`src/rtl/reg_file_32x64.sv`:
```
// reg_file_32x64: architectural register file for the decode stage.
// 32 x DATA_WIDTH flops, one synchronous write port, two combinational
// read ports built from per-bit 32:1 muxes, hardwired zero register and
// same-cycle write-to-read bypass.

// mux_32_1: single-bit 32:1 selector, one instance per read-port bit.
module mux_32_1 (
  input  logic [31:0] data,
  input  logic [4:0]  sel,
  output logic        out
);

  assign out = data[sel];

endmodule

module reg_file_32x64 #(
  parameter int DATA_WIDTH = 64,
  parameter int ZERO_REG   = 31
) (
  input  logic                  clk,
  input  logic                  reset,
  input  logic                  reg_write,
  input  logic [4:0]            write_register,
  input  logic [DATA_WIDTH-1:0] write_data,
  input  logic [4:0]            read_register1,
  input  logic [4:0]            read_register2,
  output logic [DATA_WIDTH-1:0] read_data1,
  output logic [DATA_WIDTH-1:0] read_data2
);

  localparam logic [4:0] ZERO_IDX = 5'(ZERO_REG);

  logic [DATA_WIDTH-1:0] regs    [32];
  logic [DATA_WIDTH-1:0] regs_rd [32];
  logic [31:0]           write_en;
  logic [31:0]           column  [DATA_WIDTH];
  logic [DATA_WIDTH-1:0] mux_out1;
  logic [DATA_WIDTH-1:0] mux_out2;
  logic                  bypass1;
  logic                  bypass2;

  // One-hot write decode gated by reg_write; the zero register never gets
  // an enable. Comparing against each index (rather than indexing by
  // write_register) keeps an undriven index harmless while reg_write is low.
  always_comb begin
    write_en = '0;
    for (int i = 0; i < 32; i++) begin
      write_en[i] = reg_write && (write_register == 5'(i)) && (i != ZERO_REG);
    end
  end

  // Register storage: async clear, per-register enable, otherwise hold.
  always_ff @(posedge clk or posedge reset) begin
    if (reset) begin
      for (int i = 0; i < 32; i++) begin
        regs[i] <= '0;
      end
    end else begin
      for (int i = 0; i < 32; i++) begin
        if (write_en[i]) begin
          regs[i] <= write_data;
        end
      end
    end
  end

  // Read view of storage with the zero register tied to constant 0, so the
  // mux input for that index is a constant regardless of the flop contents.
  always_comb begin
    for (int i = 0; i < 32; i++) begin
      regs_rd[i] = (i == ZERO_REG) ? '0 : regs[i];
    end
  end

  // Transpose storage into per-bit columns feeding the 32:1 muxes.
  always_comb begin
    for (int b = 0; b < DATA_WIDTH; b++) begin
      column[b] = '0;
      for (int i = 0; i < 32; i++) begin
        column[b][i] = regs_rd[i][b];
      end
    end
  end

  genvar gb;
  generate
    for (gb = 0; gb < DATA_WIDTH; gb++) begin : g_bit
      mux_32_1 u_mux_p1 (
        .data (column[gb]),
        .sel  (read_register1),
        .out  (mux_out1[gb])
      );
      mux_32_1 u_mux_p2 (
        .data (column[gb]),
        .sel  (read_register2),
        .out  (mux_out2[gb])
      );
    end
  endgenerate

  // Bypass: a read of the register being written this cycle returns the
  // incoming data. Never applies to the zero register; ports are independent.
  always_comb begin
    bypass1 = reg_write && (write_register == read_register1) && (read_register1 != ZERO_IDX);
    bypass2 = reg_write && (write_register == read_register2) && (read_register2 != ZERO_IDX);
  end

  // Final read-port select between bypass data and the mux output.
  always_comb begin
    read_data1 = bypass1 ? write_data : mux_out1;
    read_data2 = bypass2 ? write_data : mux_out2;
  end

endmodule

```
`config.mk`:
```
export PLATFORM = asap7
export DESIGN_NAME = reg_file_32x64
export DESIGN_NICKNAME = d
export VERILOG_FILES = /design/src/rtl/reg_file_32x64.sv
export SDC_FILE = /design/constraint.sdc
export NUM_CORES = 2
export LEC_CHECK = 0
export BUFFER_PORTS_ARGS = -buffer_cell BUFx2_ASAP7_75t_R
export CAP_MARGIN = 20
export CORE_ASPECT_RATIO = 0.6
export CORE_UTILIZATION = 58
export CORNER = BC
export DETAILED_ROUTE_END_ITERATION = 10
export HOLD_SLACK_MARGIN = 3.0
export PLACE_DENSITY = 0.8
export SETUP_SLACK_MARGIN = 15.0
export SLEW_MARGIN = 10
export SYNTH_ARGS = -nofsm -noshare
export SYNTH_HDL_FRONTEND = slang
export SYNTH_SLANG_ARGS = --single-unit
export TNS_END_PERCENT = 50
```
`constraint.sdc`:
```
# times in ps, capacitances in fF
create_clock -name clk -period 3800 [get_ports clk]
set_input_delay 380 -clock clk [delete_from_list [all_inputs] [get_ports clk]]
set_output_delay 380 -clock clk [all_outputs]
set_load 1 [all_outputs]
```
==> impl_metrics.toml <==
[run_status]
status = "finished, violations left"
violations = "slew limit"

[global_route]
first_global_vias = 122781
grt_max_degree = 128
grt_overflow = 0
grt_usage_pct = 20.0
grt_pass1_wl_um = 83700

[cells_and_area]
nFillCells = 16173
n_antenna_cell = 0
ff_latch_area_um2 = 752
synthToLayoutAreaGrowth_pct = 4.47
largest_reg_flops = 1984
instances_no_fill = 15740
final_nets = 15256
drive_above_1_share_pct = 34.5
multiInputGateArea_um2 = 971

[power_and_ir_drop]
power_density_nw_per_um2 = 1360
leakage_nw = 1030
peakVddDrop_mv = 0.796
finalPower_mw = 2.66

[setup_path]
cp_slowest_stage_delay_ps = 73
crit_top_cell = "BUFx3"
worstSetupPathType = "in -> out"
cp-start-kind = "input pin"
cp_max_fo = 107
critical_path_required_ps = 3420
path_cells = "BUFx8 > BUFx6f > BUFx3 > BUFx3 > BUFx3 > BUFx3 > OA211x2 > OR3x1 > OA211x2 > OA31x2 > AO22x1 > BUFx2"
arrival_ps = 1053
cp_slowest_cell = "BUFx3"
end_kind = "output pin"

[synthesis]
syn_avg_cell_area_um2 = 0.132
synthCells = 14185
yosysTopAreaCellShare_pct = 40.1
yosysMostFrequentCell = "NAND2x1"
synthTopCellsByCount = "NAND2x1 (2871), OA21x2 (2379), DFFASRHQNx1 (1984)"
yosys.area_share.simple_pct = 18.0
netlist_area_um2 = 1880
yosys_register_bits = 1984
synthAdderAreaFrac_pct = 0
synth_compound_gate_area_share_pct = 33.6
seq_area_frac_synth_pct = 40.1
synth_top_area_cell = "DFFASRHQNx1"
synth_cell_types = 30
ys.flop_type = "DFFASRHQNx1"
synth_comb_area_leader = "compound AO/OA/AOI/OAI gates"
synth_area_leaders = "DFFASRHQNx1 (40%), NAND2x1 (13%), OA21x2 (13%)"
synth_warnings = 1
synthXorXnorAreaFrac_pct = 0.0684
ys_async_sr_fraction_pct = 100

[route]
drtPass1Iterations = 6
wl_m4_um = 14500
drc = 0
vias = 152702
wl_m3_um = 27100
drt-vias-per-instance = 9.70
drtIter0Drc = 5467
wl_per_cell_um = 3.85
m2_length_um = 16500
postRouteAntennaNets = 0
wl_um = 60600

[floorplanning]
die_w_um = 75.4
dieArea_um2 = 3470
core_area_um2 = 3210
start_util_pct = 58.5
io_pins = 210
rows = 162
die_y_um = 46.0

[cts]
cts_resized = 0
cts_buffer_depth = 3
cts_buffers = 93
clock_sinks = 1984
cts_tree = "done"
cts-root-buf = "BUFx16f"
ctsHoldBuffers = 0
postCtsSetupRepairBufs = 0
clk_pin_slew_ps = 19
worstSkewPairLatency_ps = 91
htree_levels = 3

[timing]
setup-violations-final = 0
hold_ws_ps = 48.3
hold_violations = 0
tightest_slew_ps = 346
relSlewSlack_pct = -8.18
fin_ws_ps = 2367
finalMaxSlewViolations = 32
rsz0062_at_grt = "no"
max_freq_mhz = 698
worst_clock_skew_ps = 0
fin_setup_tns_ps = 0
timing.final.crit_share_pct = 37.7
fin_crit_ps = 1433

[place]
place_ws_ps = 2441
portBuffers = 209
dp_cells = 15559
gp_congestion = 0.606
dp_hpwl_um = 34200

[run]
drv_cap = 0

[min_path]
hold_path_class = "reg -> reg"
## power breakdown
part           switching (mW)  total (mW)  internal [mW]
clock network           0.293       0.683          0.390
logic                   0.392       0.881          0.488
registers               0.145        1.09          0.946
## worst paths after layout
check	start	to	slack, ps	depth (start not counted)
max in group asynchronous	reset	column[1664]	3065	6
min in group asynchronous	reset	column[1445]	290	2
hold / removal	column[1600]	column[1600]	48	2
setup / recovery	read_register1[0]	read_data1[29]	2367	12
setup reg to reg	column[282]	column[282]	3693	2
hold reg to reg	column[1600]	column[1600]	48	2
## logic make-up (layout without fill, tap and decap cells)
logic type             after synthesis  after routing
AO/OA/AOI/OAI                     5919           5919
XOR/XNOR                             8              8
buffers and inverters             2439           1523
flip-flops                        1984           1984
other                                1           1984
AND/OR/NAND/NOR                   3834           3834
## layout by cell type, fill, tap and decap left out, types with 16 or more instances in the layout
master       Yosys  routed
NAND2x1       2871    2846
OA21x2        2379    2379
DFFASRHQNx1   1984    1984
TIEHIx1          1    1984
OA211x2       1756    1756
AO21x1        1334    1332
INVx1          895     889
OR3x1          371     371
AND2x2         319     316
BUFx2         1396     221
NOR2x1         163     160
BUFx3          120     157
AOI21x1        143     143
BUFx24           0      95
OR4x1           94      92
BUFx6f           8      77
OAI22x1         72      72
OAI21x1         58      58
AO22x1          49      49
AO31x2          43      43
OA31x2          36      36
OA33x2          36      36
NAND2x2          2      27
BUFx12           0      16
## stage by stage
step,utilization (%),cell area [um^2]
floorplan,-,1960
global placement,59.4,1900
detailed placement,59.4,1900
CTS,61.0,1960
global route,61.1,1960
finish,61.1,1960
## layout make-up
type | count | share of cell area, %
well taps | 488 | 0.726
tie cells | 1984 | 4.43
clock inverters | 30 | 0.159
inverters | 900 | 2.03
clock buffers | 143 | 2.50
repair buffers | 450 | 2.22
multi-input cells | 9761 | 49.5
flip-flops and latches | 1984 | 38.4
## per-layer routing
metal	part of all wire (%)	GRT usage, %
M2	27	46.3
M3	45	37.8
M6	0.23	0.0263
M7	0.078	0.0845
M5	3.8	4.47
M4	24	10.8
## critical path: cells and delay by family
| kind | cells | cell delay [ps] |
|---|---|---|
| and+or+nand+nor | 1 | 21 |
| buffers and inverters | 7 | 341 |
| AOI/OAI and AO/OA | 4 | 138 |
Note: power is estimated with default switching activity, not from simulation.
